## config.mk

```make
export PLATFORM = ihp-sg13g2
export DESIGN_NAME = icache_refill_ctrl_flat
export DESIGN_NICKNAME = d
export VERILOG_FILES = /design/src/rtl/icache_refill_ctrl_if.sv /design/src/rtl/icache_refill_ctrl.sv /design/src/flat_wrapper.sv
export SDC_FILE = /design/constraint.sdc
export NUM_CORES = 1
export LEC_CHECK = 0
export BUFFER_PORTS_ARGS = -buffer_cell sg13g2_buf_2
export CAP_MARGIN = 20
export CORE_MARGIN = 20
export CORE_UTILIZATION = 48
export DETAILED_ROUTE_END_ITERATION = 8
export GPL_TIMING_DRIVEN = 0
export PLACE_DENSITY = 0.78
export SLEW_MARGIN = 5
export SYNTH_ARGS = -nofsm -noshare
export SYNTH_HDL_FRONTEND = slang
export SYNTH_SLANG_ARGS = --single-unit
export TNS_END_PERCENT = 100
```

## constraint.sdc

```tcl
create_clock -name clk_i -period 1.1 [get_ports clk_i]
set_input_delay 0 -clock clk_i [delete_from_list [all_inputs] [get_ports clk_i]]
set_output_delay 0 -clock clk_i [all_outputs]
set_load 0.02 [all_outputs]
```

## src/rtl/icache_refill_ctrl_if.sv

```systemverilog
// Bundle of the fetch-lookup, memory-port and cache-fill signals around the I-cache refill
// sequencer. slave is the sequencer's view; master is the surrounding system's view.
interface icache_refill_ctrl_if;
  logic         cpu_valid;
  logic [31:0]  cpu_addr;
  logic         cache_hit;
  logic         stall;
  logic         mem_req;
  logic [31:0]  mem_addr;
  logic         mem_ready;
  logic [31:0]  mem_rdata;
  logic         fill_valid;
  logic [31:0]  fill_addr;
  logic [127:0] fill_data;
  logic         mem_err;
  logic [15:0]  miss_count;
  logic [15:0]  refill_cycles;

  modport slave (
    input  cpu_valid, cpu_addr, cache_hit, mem_ready, mem_rdata,
    output stall, mem_req, mem_addr, fill_valid, fill_addr, fill_data, mem_err,
    output miss_count, refill_cycles
  );

  modport master (
    output cpu_valid, cpu_addr, cache_hit, mem_ready, mem_rdata,
    input  stall, mem_req, mem_addr, fill_valid, fill_addr, fill_data, mem_err,
    input  miss_count, refill_cycles
  );
endinterface

```

## src/rtl/icache_refill_ctrl.sv

```systemverilog
// Miss/refill sequencer for an 8-line x 128-bit direct-mapped I-cache: fetches a line as four
// 32-bit beats with timeout/retry. Optional miss/refill statistics under ICACHE_STATS_EN.
module icache_refill_ctrl #(
  parameter int unsigned TIMEOUT    = 64,
  parameter int unsigned LINE_WORDS = 4
) (
  input  logic                        clk_i,
  input  logic                        rst_ni,
  icache_refill_ctrl_if.slave         bus_io
);

  if (LINE_WORDS != 4) begin : g_bad_line_words
    $error("LINE_WORDS must be 4 (128-bit line)");
  end
  if (TIMEOUT < 2 || TIMEOUT > 255) begin : g_bad_timeout
    $error("TIMEOUT must be in 2..255");
  end

  localparam logic [7:0] TmoLast = 8'(TIMEOUT - 1);

  typedef enum logic [2:0] {StIdle, StBeat, StRetry, StFill, StResync} state_e;

  state_e        state_q, state_d;
  logic [1:0]    beat_q, beat_d;
  logic [7:0]    tmo_q, tmo_d;
  logic [31:0]   miss_addr_q, miss_addr_d;
  logic [127:0]  line_q, line_d;
  logic [31:0]   fill_addr_q, fill_addr_d;
  logic [127:0]  fill_data_q, fill_data_d;
  logic          mem_err;
  logic          miss;

  assign miss = bus_io.cpu_valid & ~bus_io.cache_hit;

  always_comb begin
    state_d     = state_q;
    beat_d      = beat_q;
    tmo_d       = tmo_q;
    miss_addr_d = miss_addr_q;
    line_d      = line_q;
    fill_addr_d = fill_addr_q;
    fill_data_d = fill_data_q;
    mem_err     = 1'b0;

    unique case (state_q)
      StIdle: begin
        if (miss) begin
          miss_addr_d = {bus_io.cpu_addr[31:4], 4'b0000};
          beat_d      = 2'd0;
          tmo_d       = 8'd0;
          state_d     = StBeat;
        end
      end
      StBeat: begin
        if (bus_io.mem_ready) begin
          line_d[32*beat_q +: 32] = bus_io.mem_rdata;
          beat_d                  = beat_q + 2'd1;
          tmo_d                   = 8'd0;
          if (beat_q == 2'd3) begin
            fill_data_d = line_d;
            fill_addr_d = miss_addr_q;
            state_d     = StFill;
          end
        end else if (tmo_q == TmoLast) begin
          // Give up on this attempt; the partial line is thrown away.
          mem_err = 1'b1;
          beat_d  = 2'd0;
          tmo_d   = 8'd0;
          line_d  = '0;
          state_d = StRetry;
        end else begin
          tmo_d = tmo_q + 8'd1;
        end
      end
      StRetry:  state_d = StBeat;
      StFill:   state_d = StResync;
      // Lets the cache's registered hit flag see the new line before we return to IDLE.
      StResync: state_d = StIdle;
      default:  state_d = StIdle;
    endcase
  end

  always_ff @(posedge clk_i or negedge rst_ni) begin
    if (!rst_ni) begin
      state_q     <= StIdle;
      beat_q      <= 2'd0;
      tmo_q       <= 8'd0;
      miss_addr_q <= '0;
      line_q      <= '0;
      fill_addr_q <= '0;
      fill_data_q <= '0;
    end else begin
      state_q     <= state_d;
      beat_q      <= beat_d;
      tmo_q       <= tmo_d;
      miss_addr_q <= miss_addr_d;
      line_q      <= line_d;
      fill_addr_q <= fill_addr_d;
      fill_data_q <= fill_data_d;
    end
  end

  assign bus_io.stall      = (state_q != StIdle) | miss;
  assign bus_io.mem_req    = (state_q == StBeat);
  assign bus_io.mem_addr   = miss_addr_q;
  assign bus_io.fill_valid = (state_q == StFill);
  assign bus_io.fill_addr  = fill_addr_q;
  assign bus_io.fill_data  = fill_data_q;
  assign bus_io.mem_err    = mem_err;

`ifdef ICACHE_STATS_EN
  logic [15:0] miss_count_q, refill_cycles_q;

  always_ff @(posedge clk_i or negedge rst_ni) begin
    if (!rst_ni) begin
      miss_count_q    <= '0;
      refill_cycles_q <= '0;
    end else begin
      if (state_q == StIdle && state_d == StBeat && miss_count_q != 16'hFFFF) begin
        miss_count_q <= miss_count_q + 16'd1;
      end
      if (state_q != StIdle && refill_cycles_q != 16'hFFFF) begin
        refill_cycles_q <= refill_cycles_q + 16'd1;
      end
    end
  end

  assign bus_io.miss_count    = miss_count_q;
  assign bus_io.refill_cycles = refill_cycles_q;
`else
  assign bus_io.miss_count    = 16'h0000;
  assign bus_io.refill_cycles = 16'h0000;
`endif

endmodule

```

## src/flat_wrapper.sv

```systemverilog
// flat-port wrapper written by rule: the top's interface ports become plain ports
module icache_refill_ctrl_flat 
#(
  parameter int unsigned TIMEOUT    = 64,
  parameter int unsigned LINE_WORDS = 4
)
  (clk_i, rst_ni, bus_io_cpu_valid, bus_io_cpu_addr, bus_io_cache_hit, bus_io_mem_ready, bus_io_mem_rdata, bus_io_stall, bus_io_mem_req, bus_io_mem_addr, bus_io_fill_valid, bus_io_fill_addr, bus_io_fill_data, bus_io_mem_err, bus_io_miss_count, bus_io_refill_cycles);
  icache_refill_ctrl_if bus_io_i ();
  input  logic clk_i;
  input  logic rst_ni;
  input wire logic [$bits(bus_io_i.cpu_valid)-1:0] bus_io_cpu_valid;
  input wire logic [$bits(bus_io_i.cpu_addr)-1:0] bus_io_cpu_addr;
  input wire logic [$bits(bus_io_i.cache_hit)-1:0] bus_io_cache_hit;
  input wire logic [$bits(bus_io_i.mem_ready)-1:0] bus_io_mem_ready;
  input wire logic [$bits(bus_io_i.mem_rdata)-1:0] bus_io_mem_rdata;
  output wire logic [$bits(bus_io_i.stall)-1:0] bus_io_stall;
  output wire logic [$bits(bus_io_i.mem_req)-1:0] bus_io_mem_req;
  output wire logic [$bits(bus_io_i.mem_addr)-1:0] bus_io_mem_addr;
  output wire logic [$bits(bus_io_i.fill_valid)-1:0] bus_io_fill_valid;
  output wire logic [$bits(bus_io_i.fill_addr)-1:0] bus_io_fill_addr;
  output wire logic [$bits(bus_io_i.fill_data)-1:0] bus_io_fill_data;
  output wire logic [$bits(bus_io_i.mem_err)-1:0] bus_io_mem_err;
  output wire logic [$bits(bus_io_i.miss_count)-1:0] bus_io_miss_count;
  output wire logic [$bits(bus_io_i.refill_cycles)-1:0] bus_io_refill_cycles;
  assign bus_io_i.cpu_valid = bus_io_cpu_valid;
  assign bus_io_i.cpu_addr = bus_io_cpu_addr;
  assign bus_io_i.cache_hit = bus_io_cache_hit;
  assign bus_io_i.mem_ready = bus_io_mem_ready;
  assign bus_io_i.mem_rdata = bus_io_mem_rdata;
  assign bus_io_stall = bus_io_i.stall;
  assign bus_io_mem_req = bus_io_i.mem_req;
  assign bus_io_mem_addr = bus_io_i.mem_addr;
  assign bus_io_fill_valid = bus_io_i.fill_valid;
  assign bus_io_fill_addr = bus_io_i.fill_addr;
  assign bus_io_fill_data = bus_io_i.fill_data;
  assign bus_io_mem_err = bus_io_i.mem_err;
  assign bus_io_miss_count = bus_io_i.miss_count;
  assign bus_io_refill_cycles = bus_io_i.refill_cycles;
  icache_refill_ctrl #(.TIMEOUT(TIMEOUT), .LINE_WORDS(LINE_WORDS)) u_core (.clk_i(clk_i), .rst_ni(rst_ni), .bus_io(bus_io_i));
endmodule
```

==> reports/results.txt, run 1 <==
The flow ran to the end, but the final reports show violations. The checks that failed: negative setup slack. After floorplanning, the core was divided into 55 placement rows. The largest single stage delay on the critical path is 190 ps. The number of DRC violations after detailed routing was 0. The number of max-cap violations is 0, and the top-area cell type share of the netlist area is 65.18%. The remaining antenna violation count is 0. Walking the worst path, the cells encountered are buf_8, nor2b_2, nand2_2, buf_8, nor4_2, buf_8, buf_8, buf_16, buf_16, buf_8, o21ai_1.

The number of hold-slack violations in the final timing report is 0, and the sum of buffers and inverters on the critical path is 7. After detailed routing, the Metal4 layer carries 2010 um of wire. The first detailed-routing pass ran for 5 iterations. The clock tree root driver cell was sg13g2_buf_8.

The clock passes through at most 3 buffers. Timing would allow up to 755.2 MHz. Summed over all cells, the static leakage comes to 1130 nW. The final worst slack came out at -224.1 ps. Once detailed placement completed, the half-perimeter wirelength came to 40170 um. After detailed routing, the average wire length per cell comes to 36.80 um.

In this run the worst setup path begins at u_core.state_q[0]$_DFFE_PN0P_. The tools report the max-slew violation total from the final report as 0. The tools report the reg-to-reg critical path startpoint as u_core.state_q[0]$_DFFE_PN0P_.

The first-pass GRT wire length was 81850 um; the Metal2 routed wirelength after detailed routing was 32230 um. In this run the horizontal extent of the chip is 254.2 um. The tools report the via count as 9516. The capture point of the critical path was u_core.line_q[85]$_DFFE_PN0P_. The tightest hold path in the finished design has a slack of 41.44 ps. The flow inserted 0 tap cells. The logs give 1 for the total number of yosys warnings and 64620 um^2 for the floorplan die area. In this run the tightest slew margin relative to its limit is 88.29%. Clock latency on the worst-skew pair, taken at its later pin, is 300 ps. Subtracting the final worst setup slack from the clock period gives 1324 ps. Compared with the post-synthesis result, the final layout area differs by 48.06%. The tools report the endpoint type of the worst setup path as a register. The initial antenna violation count was 0; the number of cells on the worst reg-to-reg path was 11.

The largest total area in the synthesized netlist belongs to sg13g2_dfrbpq_1. Sorting the synthesized cells by area gives the leading types as sg13g2_dfrbpq_1 (65%), sg13g2_mux2_1 (13%), sg13g2_nand2_1 (5.6%). The congestion estimate from routability-driven global placement came to 0.5820.

0 antenna diodes ended up in the layout. Global routing consumed, over all layers together, 11.14% of the routing resources. The slew at the pin closest to its max-slew limit was 293.5 ps. The Metal4 usage is 0.2944%, and the remaining global-route overflow is 0. The number of global-route vias before repair was 9873; the number of distinct library cell variants in the gate-level netlist after synthesis was 31. The number of max-fanout violations in the final report is 0, and the logic depth of the worst path, buffers included is 11. For the largest net degree at the start of global routing, the log shows 9. The cell that appears most often on the critical path is sg13g2_buf_8. After floorplanning, the core was sized to cover 44410 um^2. Global routing used 16.39% of the available Metal3 tracks. Among all stages on the critical path, the largest delay is contributed by sg13g2_dfrbpq_2. The gate count of the mapped netlist was 984. The tools report the total power of the final layout as 44.10 mW. The initial core utilization is 49.59%, and the CTS buffer count is 46. For this run, global-route usage on Metal2 was measured as 29.31%. Total power density per cell area: 1352 nW/um^2. The global-route layer with the greatest usage was Metal2. The height of the chip works out to 254.2 um.

The number of design-rule violations left by the first detailed-router iteration is 638, and the internal reg-to-reg setup slack is -220 ps. Including well taps, the total number of placed cells is 1383. 297 I/O pins were placed. For this block, the routed nets add up to 57480 um of wire.

The data arrival time of the critical path was 1500 ps; the maximum fanout along the worst path was 8. Excluding fillers, the count of instances in the completed layout stands at 1562. In this run the critical register-to-register path is captured at u_core.line_q[85]$_DFFE_PN0P_. The period utilization works out to 120.4%.

The sequential-to-total area share from yosys stat was 65.18%. On the critical path the largest part of the delay comes from buffers and inverters. Synthesis-stage register bit count: 293. Setup violations remaining at the end of the flow were counted as 289. At the end of the flow, the number of nets in the layout was 1629.

A synthesized cell averages 22.38 um^2. The H-tree was split into 3 levels. Summed over all failing endpoints, the final setup total negative slack is -43830 ps. Setup repair after global routing could not meet its margin everywhere.

Number of fill cells: 1644. Clock-pin slew was measured on the worst setup and hold paths at 30 ps. After detailed placement, the total cell area comes to 25470 um^2. Summing every instance area after synthesis gives 22020 um^2.

The run gives 9.889 ps as the clock skew after layout. The finished cells cover 32610 um^2. Dividing the detail-routed via count by the number of cells gives 6.092. For the endpoint required time on the critical path, the log shows 1280 ps. The path class of the tightest hold or removal check is in2reg. STA classifies the critical path startpoint as a register. IR analysis of the VDD net gives a maximum drop of 11.18 mV. The fraction of final layout cells with drive strength greater than 1 came out at 32.91%. In this run the tool buffered the top-level ports with 252 buffer cells. The routed length on Metal3 came out at 23240 um. TritonCTS built the clock tree. Main flop type after synthesis: sg13g2_dfrbpq_1.

The critical setup path kind was reg2reg. The total clock sinks came out at 293.
-- per-layer routing --
| metal | up-vias | share of wire, % |
|---|---|---|
| Metal1 | 4648 | - |
| Metal3 | 267 | 40 |
| Metal5 | - | 0 |
| Metal2 | 4601 | 56 |
| Metal4 | 0 | 3.5 |
-- final cells by class --
| class | count | area [um^2] | area share, % |
|---|---|---|---|
| buffer | 91 | 1845 | 5.659 |
| clock buffer | 50 | 2050 | 6.288 |
| inverter | 7 | 39.92 | 0.1224 |
| multi-input combinational | 575 | 6706 | 20.57 |
| sequential | 293 | 14360 | 44.05 |
| tie | 40 | 290.3 | 0.8903 |
| timing repair buffer | 506 | 7312 | 22.42 |
-- how the worst min path moves through the flow --
| stage | from | depth (start not counted) | to |
|---|---|---|---|
| floorplan | rst_ni | 0 | u_core.beat_q[0]$_DFFE_PN0P_ |
| global placement | bus_io_mem_rdata[20] | 3 | u_core.line_q[84]$_DFFE_PN0P_ |
| detailed placement | bus_io_mem_rdata[18] | 3 | u_core.line_q[82]$_DFFE_PN0P_ |
| CTS | bus_io_mem_ready | 4 | u_core.beat_q[1]$_DFFE_PN0P_ |
| global route | bus_io_mem_ready | 4 | u_core.beat_q[1]$_DFFE_PN0P_ |
| finish | bus_io_cache_hit | 4 | u_core.state_q[0]$_DFFE_PN0P_ |
-- timing repair --
action	in CTS	in global routing
setup endpoints to repair	294	307
setup buffers	63	36
pin swaps	15	35
endpoints found under the hold margin	156	0
hold buffers	60	0
gates resized for setup	318	103
-- cells in the mapped netlist, drive strengths merged, types with 2 or more instances --
cell type,instances
dfrbpq,293
nand2,170
mux2,154
buf,108
o21ai,105
a21o,37
nand2b,35
and2,34
inv,7
nor2,7
nor3,7
a21oi,5
nor4,5
nand4,4
nor2b,3
and4,2
nand3,2
-- cells by family (layout without fill, tap and decap cells) --
kind of cell              count (synthesis)  in the layout  synth area share (%)
other                                     1             40               0.03295
DFF                                     293            293                 65.18
and+or+nand+nor                         271            271                 10.07
AOI/OAI and AO/OA                       148            148                 6.756
muxes                                   154            154                 12.69
buffers and inverters                   115            654                 5.149
xor gates and xnor gates                  2              2                0.1318
-- power by group --
| group | switching [mW] | internal [mW] |
|---|---|---|
| logic | 5.78 | 6.57 |
| clock network | 3.16 | 5.93 |
| registers | 1.81 | 20.8 |
-- sequential cells by signal, indices dropped and copies added, names as in the netlist --
signal                   flops
u_core.beat_q                2
u_core.bus_io.fill_addr     28
u_core.bus_io.fill_data    128
u_core.bus_io.mem_addr      28
u_core.line_q               96
u_core.state_q               3
u_core.tmo_q                 8
-- stage by stage --
step	utilization (%)	setup slack, ps
6_report	73.43	-224.1
5_1_grt	73.43	-275.3
4_1_cts	71.36	-215.3
3_5_place_dp	57.36	-1090
3_3_place_gp	55.60	-2624
2_1_floorplan	-	-4.067
-- placed cells by master (no fill, tap or decap), drive strengths merged, types with 3 or more instances in the layout --
cell type / n
tielo: 40
inv: 7
nor2: 7
mux2: 154
nand2b: 35
and2: 34
dlygate4sd3: 60
a21o: 37
nand4: 4
nand2: 170
nor4: 5
nor3: 7
nor2b: 3
a21oi: 5
buf: 587
o21ai: 105
dfrbpq: 293
-- tightest hold or removal path, cell delays in order --
cell             delay, ps
sg13g2_buf_2            60
sg13g2_nor2b_1          70
sg13g2_o21ai_1         110
sg13g2_a221oi_1         70
Note: power is estimated with default switching activity, not from simulation.
==> run 2, diff against run 1 <==
BUFFER_PORTS_ARGS = -buffer_cell sg13g2_buf_1   (was -buffer_cell sg13g2_buf_2)
==> reports/results.txt, run 2 (synthesis results as in run 1) <==
At the worst endpoint, the required time is 1280 ps. In this run the power density over the cells is 1350 nW/um^2. In the layout the commonest cells are sg13g2_buf_1 (391), sg13g2_dfrbpq_1 (287), sg13g2_mux2_1 (154). Summed over all nets, the switching power comes to 10.78 mW.

After legalization and detailed placement, the total HPWL measured 40030 um. The die covers 64620 um^2. The design draws 43.59 mW.

After global routing the overflow that remains totals 0. The number of DRC violations after detailed routing was 0; the fraction of final layout cells with drive strength greater than 1 was 17.17%. Number of vias per cell after detailed routing: 6.131. After global routing, the most crowded layer is Metal2.

The area growth from synthesis to layout is 46.61%. The combined global-route utilization of all metal layers came out at 11.44%. For this run, the slowest stage of the critical path takes 190 ps. The number of hold-slack violations in the final timing report came out at 0.

The largest net degree at the start of global routing is 9. The clock skew after layout was 7.605 ps. After the first detailed-routing iteration, the DRC count stood at 493. For this floorplan the total number of well-tap instances is 0. Traced cell by cell, the critical path runs through buf_8, nor2b_2, nand2_2, buf_8, nor4_2, buf_8, buf_8, buf_16, buf_16, buf_8, o21ai_1. The clock net in this run drives a total of 293 sinks. By instance count, the cell type seen most on the critical path is sg13g2_buf_8.

The fraction of Metal2 tracks used by global routing came out at 29.97%. Core area: 44410 um^2. The cell family contributing the most delay on the critical path is buffers and inverters. The run gives 0 as the initial antenna violation count. The first-pass GRT wire length was 84000 um. The worst slew margin relative to its limit was 86.91%. The critical path contains buffers and inverters numbering 7 combined. The flip-flop and latch area was 14360 um^2; the clock network power share was 20.8%.

The sequential cell fraction of total power came out at 51.9%. The worst setup path is launched from a register. The run finished, with violations left. For the number of max-cap violations, the log shows 0. For the worst setup path, the data arrival time is 1560 ps. The critical path is of the reg2reg type.

The switching portion of total power is 24.72%. The logs give -47300 ps for the final sum of negative setup slack and 0 for the antenna cell count. Metal4 usage: 0.9968%. In the final layout, the multi-input gates occupy 6715 um^2.

297 I/O pins were placed. At the end of routability-driven placement, the weighted congestion stood at 0.5821. The internal power of the cells totals 32.81 mW.

The width of the chip is 254.2 um. The number of flip-flops under the largest register name is 128, and the number of max-fanout violations in the final report is 0. The max-slew violation total from the final report was 0; the minimum clock period was 1383 ps. Clock tree synthesis inserted a total of 46 buffers. Setup repair after global routing could not meet its margin everywhere. The floorplan step set the die height to 254.2 um. The logs give 1645 for the layout net count and 9674 for the via count. For this block, the routed nets add up to 57970 um of wire. The final worst slack is -282.5 ps, and the clock latency reported for the late side of the worst-skew pair is 310 ps. The number of global-route vias before repair was 10030; the initial core utilization was 49.59%. In this run the worst path has a maximum fanout of 8. The period utilization is 125.7%, and the slew at the pin closest to its max-slew limit is 328.1 ps.

The number of fill cells came out at 1712. The checks that failed: negative setup slack. Once detail routing completed, the nets flagged for antenna violations numbered 0. The part of the power in combinational logic is 27.2%.

TritonCTS built the clock tree. The largest individual stage delay along the critical path comes from the cell sg13g2_dfrbpq_2. For this run, the top clock speed supported by timing is 723.3 MHz. The count of input and output buffers is 252, and the average routed wire per standard cell is 36.74 um.

The pre-antenna-repair detailed-routing pass consisted of 4 iterations. For the worst-case vdd ir drop, the log shows 13.00 mV. After clock tree synthesis, the clock-pin slew on the worst setup and hold paths is 30 ps. The worst hold-check slack came out at 76.03 ps. Leaving out fill and tap cells, the most frequent cell in the layout is sg13g2_buf_1. The leakage component of the power is 1131 nW, and the final instance area is 32290 um^2. Endpoint type of the worst setup path: a register. The total of endpoints with negative setup slack in the final report came out at 292. Counting along the longest clock path gives a buffer depth of 3. The row count came out at 55. Global routing consumed, on the Metal3 layer, 16.39% of the routing resources. The tools report the clock tree root driver cell as sg13g2_buf_8. The H-tree was split into 3 levels. The path class of the tightest hold or removal check is in2reg. The placed instances occupy a cell area of 25000 um^2.
[run 2: final timing paths]
check / start / endpoint / slack [ps] / depth (start not counted)
worst min-delay path: bus_io_cpu_valid / u_core.state_q[0]$_DFFE_PN0P_ / 80 / 4
worst min register to register: u_core.line_q[3]$_DFFE_PN0P_ / u_core.line_q[3]$_DFFE_PN0P_ / 290 / 2
min in group asynchronous: rst_ni / u_core.bus_io.fill_data[77]$_DFFE_PN0P_ / 360 / 3
worst max-delay path: u_core.state_q[0]$_DFFE_PN0P_ / u_core.line_q[86]$_DFFE_PN0P_ / -280 / 11
max in group asynchronous: rst_ni / u_core.line_q[34]$_DFFE_PN0P_ / 100 / 5
worst max register to register: u_core.state_q[0]$_DFFE_PN0P_ / u_core.line_q[86]$_DFFE_PN0P_ / -280 / 11
[run 2: power groups by stage]
stage               Sequential [mW]  Clock, mW  Combinational [mW]
finish                         22.6       9.08                11.9
global route                   22.9       9.46                12.7
CTS                            22.5       9.06                11.2
detailed placement             22.5          0                8.98
global placement               22.8          0                8.52
floorplan                      23.8          0                3.97
[run 2: layout make-up]
type                    count  area share (%)
multi-input cells         575           20.80
flip-flops and latches    293           44.49
clock buffers              50           6.350
inverters                   7          0.1180
tie cells                  40          0.8991
plain buffers              94           5.473
repair buffers            519           21.88
[run 2: worst min-delay path, cell delays in order]
cell and delay (ps):
sg13g2_buf_1 60, sg13g2_nor2b_1 120, sg13g2_o21ai_1 100, sg13g2_a221oi_1 60
[run 2: routing by layer]
| metal | wire length [um] | vias to the layer above |
|---|---|---|
| Metal5 | 0 | - |
| Metal4 | 2792 | 0 |
| Metal3 | 23430 | 333 |
| Metal2 | 31740 | 4667 |
| Metal1 | - | 4674 |
[run 2: through the flow]
stage	std cells	setup slack (ps)	utilization [%]
floorplan	1023	-4.067	-
global placement	1275	-5860	54.57
detailed placement	1381	-1130	56.30
CTS	1566	-223.7	71.15
global route	1578	-361.7	72.71
finish	1578	-282.5	72.71
[run 2: timing repair]
| item | 4_1_cts | 5_1_grt |
|---|---|---|
| hold buffers | 61 | 0 |
| pin swaps | 25 | 14 |
| hold endpoints to repair | 150 | 0 |
| setup buffers | 83 | 36 |
| resized for setup | 331 | 93 |
| setup endpoints to repair | 301 | 307 |
==> run 3, diff against run 2 <==
BUFFER_PORTS_ARGS = unset   (was -buffer_cell sg13g2_buf_1)
DONT_BUFFER_PORTS = 1   (was unset)
MAX_ROUTING_LAYER = Metal4   (was unset)
PLACE_DENSITY = 0.7   (was 0.78)
==> reports/results.txt, run 3 (synthesis results as in run 1) <==
297 I/O pins were placed. The antenna cell count is 0, and the maximum fanout along the worst path is 8. In the global route stage, overall resource usage came out at 14.09%. The clock latency reported for the late side of the worst-skew pair is 310 ps, and the slew at the pin closest to its max-slew limit is 713.3 ps. Fill cells in the final layout number 1730. The number of global-route vias before repair was 8703; the total of endpoints with negative setup slack in the final report was 289. The count of nets left with antenna violations once routing finished came out at 0. Clock-pin slew was measured on the worst setup and hold paths at 30 ps. The final worst slack is -201.4 ps, and the number of flip-flops under the largest register name is 128.

The initial core utilization was 49.59%; the largest net degree at the start of global routing was 294. The logs give 69.10% for the end-of-flow core utilization and 35150 um for the post-detailed-placement half-perimeter wirelength. The clock network power share came out at 21.5%. Slowest library cell on the worst path: sg13g2_dfrbpq_2. In this design, the stage delay of the slowest critical-path cell is 180 ps.

The average routed wire per standard cell came out at 40.53 um. The number of hold-slack violations in the final timing report was 40. The run gives 0 as the inserted tap cell count. The routability congestion estimate is 0.7294, and the number of DRC violations after detailed routing is 0.

The clock arrives with 13.49 ps of skew. For the switching power, the log shows 9.965 mW. In the final layout, flip-flops and latches occupy 14370 um^2. OpenSTA, run right after detailed placement, puts the worst setup slack at -1148 ps. The checks that failed: negative hold slack, negative setup slack. The internal cell power was 32.13 mW; the data arrival time of the critical path was 1490 ps. The worst pin sits at a relative slew slack of 71.55%.

The library cell used most frequently in the layout, excluding fill and tap cells, is sg13g2_dfrbpq_1. Dividing the detail-routed via count by the number of cells gives 6.432. The area growth from synthesis to layout is 39.32%. The instance area at placement was 22800 um^2; the number of design-rule violations left by the first detailed-router iteration was 404. The count of input and output buffers was 0; the period utilization was 118.3%. The path class of the tightest hold or removal check is in2async. The first-pass GRT wire length was 74200 um; the floorplan die area was 64620 um^2. The max-slew violation total from the final report is 0. The pre-antenna-repair detailed-routing pass consisted of 4 iterations. The worst setup path is captured at a register. For flop-to-flop paths, the worst setup slack is -200 ps.

Per report_power, the combinational group accounts for 19.3% of the total. Setup repair after global routing could not meet its margin everywhere. The top cell types in the final layout, fill and taps aside, are sg13g2_dfrbpq_1 (285), sg13g2_mux2_1 (154), sg13g2_buf_16 (130). The critical setup path kind is reg2reg. After routing the design area is 30680 um^2. The die is 254.2 um wide. The flow ran to the end, but the final reports show violations. For the worst hold-check slack, the log shows -139.1 ps.

The routed layout has 8182 vias. Area of combinational cells with multiple inputs: 6835 um^2. The total power density per cell area was 1372 nW/um^2; the switching portion of total power was 23.67%. The tools report the CTS buffer count as 46.

Cells with a size suffix above 1 make up 23.90% of the layout. Number of cells on the worst reg-to-reg path: 10. The tools report the clock tree root driver cell as sg13g2_buf_8. The startpoint identified for the worst register-to-register timing path is u_core.state_q[1]$_DFFE_PN0P_. The clock passes through at most 3 buffers. VDD sags by at most 14.19 mV.

Number of max-fanout violations in the final report: 0. The critical path's top delay family was buffers and inverters. Summed over all cells, the static leakage comes to 1236 nW. The run gives 0 as the remaining global-route overflow. The initial antenna violation count was 0; the total clock sinks was 293.

The category of the worst setup path launch point was a register. The die is 254.2 um tall. Final sum of negative setup slack: -34840 ps. Together, buffers and inverters on the worst path number 6. The routed design has 51560 um of wire. The cell that appears most often on the critical path is sg13g2_buf_16. The clock tree synthesis step divided the H-tree into 3 levels. TritonCTS built the clock tree. For the core area, the log shows 44410 um^2. The logs give 55 for the row count and 0 for the number of max-cap violations.

In this run the critical register-to-register path is captured at u_core.line_q[59]$_DFFE_PN0P_. The layout net count was 1339; the minimum clock period was 1301 ps. Data on the critical path is required at its endpoint by 1280 ps.

The sequential cell fraction of total power was 59.2%; the timing-limited maximum frequency was 768.4 MHz. Walking the worst path, the cells encountered are or2_1, buf_8, buf_16, nor4_2, buf_8, buf_16, buf_16, buf_16, nand2b_1, o21ai_1.
## run 3: changes by cell type in the layout (fill, tap and decap cells not counted), moves of 7 or more
cell and delta:
sg13g2_nand2_1 -29, sg13g2_buf_2 -8, sg13g2_buf_1 -308, sg13g2_buf_8 -7, sg13g2_nand2_2 +29, sg13g2_buf_16 +16
## run 3: worst register-to-register path: cells and delay by family, from the launching register on
family | cells | stage delay [ps]
simple gates | 3 | 380
compound gates | 1 | 80
flops | 1 | 180
buf+inv | 6 | 540
## run 3: layout make-up
cell class / instances / area share [%]
clock buffer: 50 / 6.682
multi-input combinational: 575 / 22.28
sequential: 293 / 46.83
timing repair buffer: 216 / 16.68
buffer: 91 / 6.463
tie: 40 / 0.9461
inverter: 7 / 0.1242
## run 3: repair_timing
action / CTS / global route
hold buffers: 63 / 0
setup endpoints to repair: 294 / 293
pin swaps: 64 / 46
setup buffers: 76 / 38
gates resized for setup: 335 / 152
endpoints found under the hold margin: 162 / 0
## run 3: how the worst max path moves through the flow
| stage | from | to | slack [ps] | depth (start not counted) |
|---|---|---|---|---|
| floorplan | u_core.state_q[0]$_DFFE_PN0P_ | u_core.line_q[57]$_DFFE_PN0P_ | -4 | 9 |
| global placement | u_core.state_q[2]$_DFFE_PN0P_ | u_core.line_q[46]$_DFFE_PN0P_ | -230 | 7 |
| detailed placement | u_core.state_q[0]$_DFFE_PN0P_ | u_core.line_q[84]$_DFFE_PN0P_ | -1150 | 13 |
| CTS | u_core.tmo_q[0]$_DFFE_PN0P_ | u_core.line_q[84]$_DFFE_PN0P_ | -200 | 10 |
| global route | u_core.state_q[1]$_DFFE_PN0P_ | u_core.line_q[52]$_DFFE_PN0P_ | -270 | 10 |
| finish | u_core.state_q[1]$_DFFE_PN0P_ | u_core.line_q[59]$_DFFE_PN0P_ | -200 | 10 |
## run 3: stage by stage
stage                     cells  total power [mW]
after floorplan            1023             27.74
final                      1272             42.10
after CTS                  1255             41.13
after global placement     1023             29.51
after detailed placement   1078             29.95
after global routing       1272             43.56
## run 3: routing by layer
metal | vias to the layer above | GRT usage, % | routed length [um]
Metal5 | - | - | 0
Metal4 | 0 | 0.08028 | 731
Metal3 | 93 | 16.02 | 22290
Metal2 | 4027 | 25.63 | 28540
Metal1 | 4062 | - | -
## run 3: power by group through the flow
stage | Combinational (mW) | Sequential [mW] | Clock, mW
final | 8.12 | 24.9 | 9.06
after global routing | 8.69 | 25.4 | 9.43
after CTS | 7.13 | 25.0 | 9.05
after detailed placement | 4.97 | 25.0 | 0
after global placement | 4.58 | 24.9 | 0
after floorplan | 3.97 | 23.8 | 0
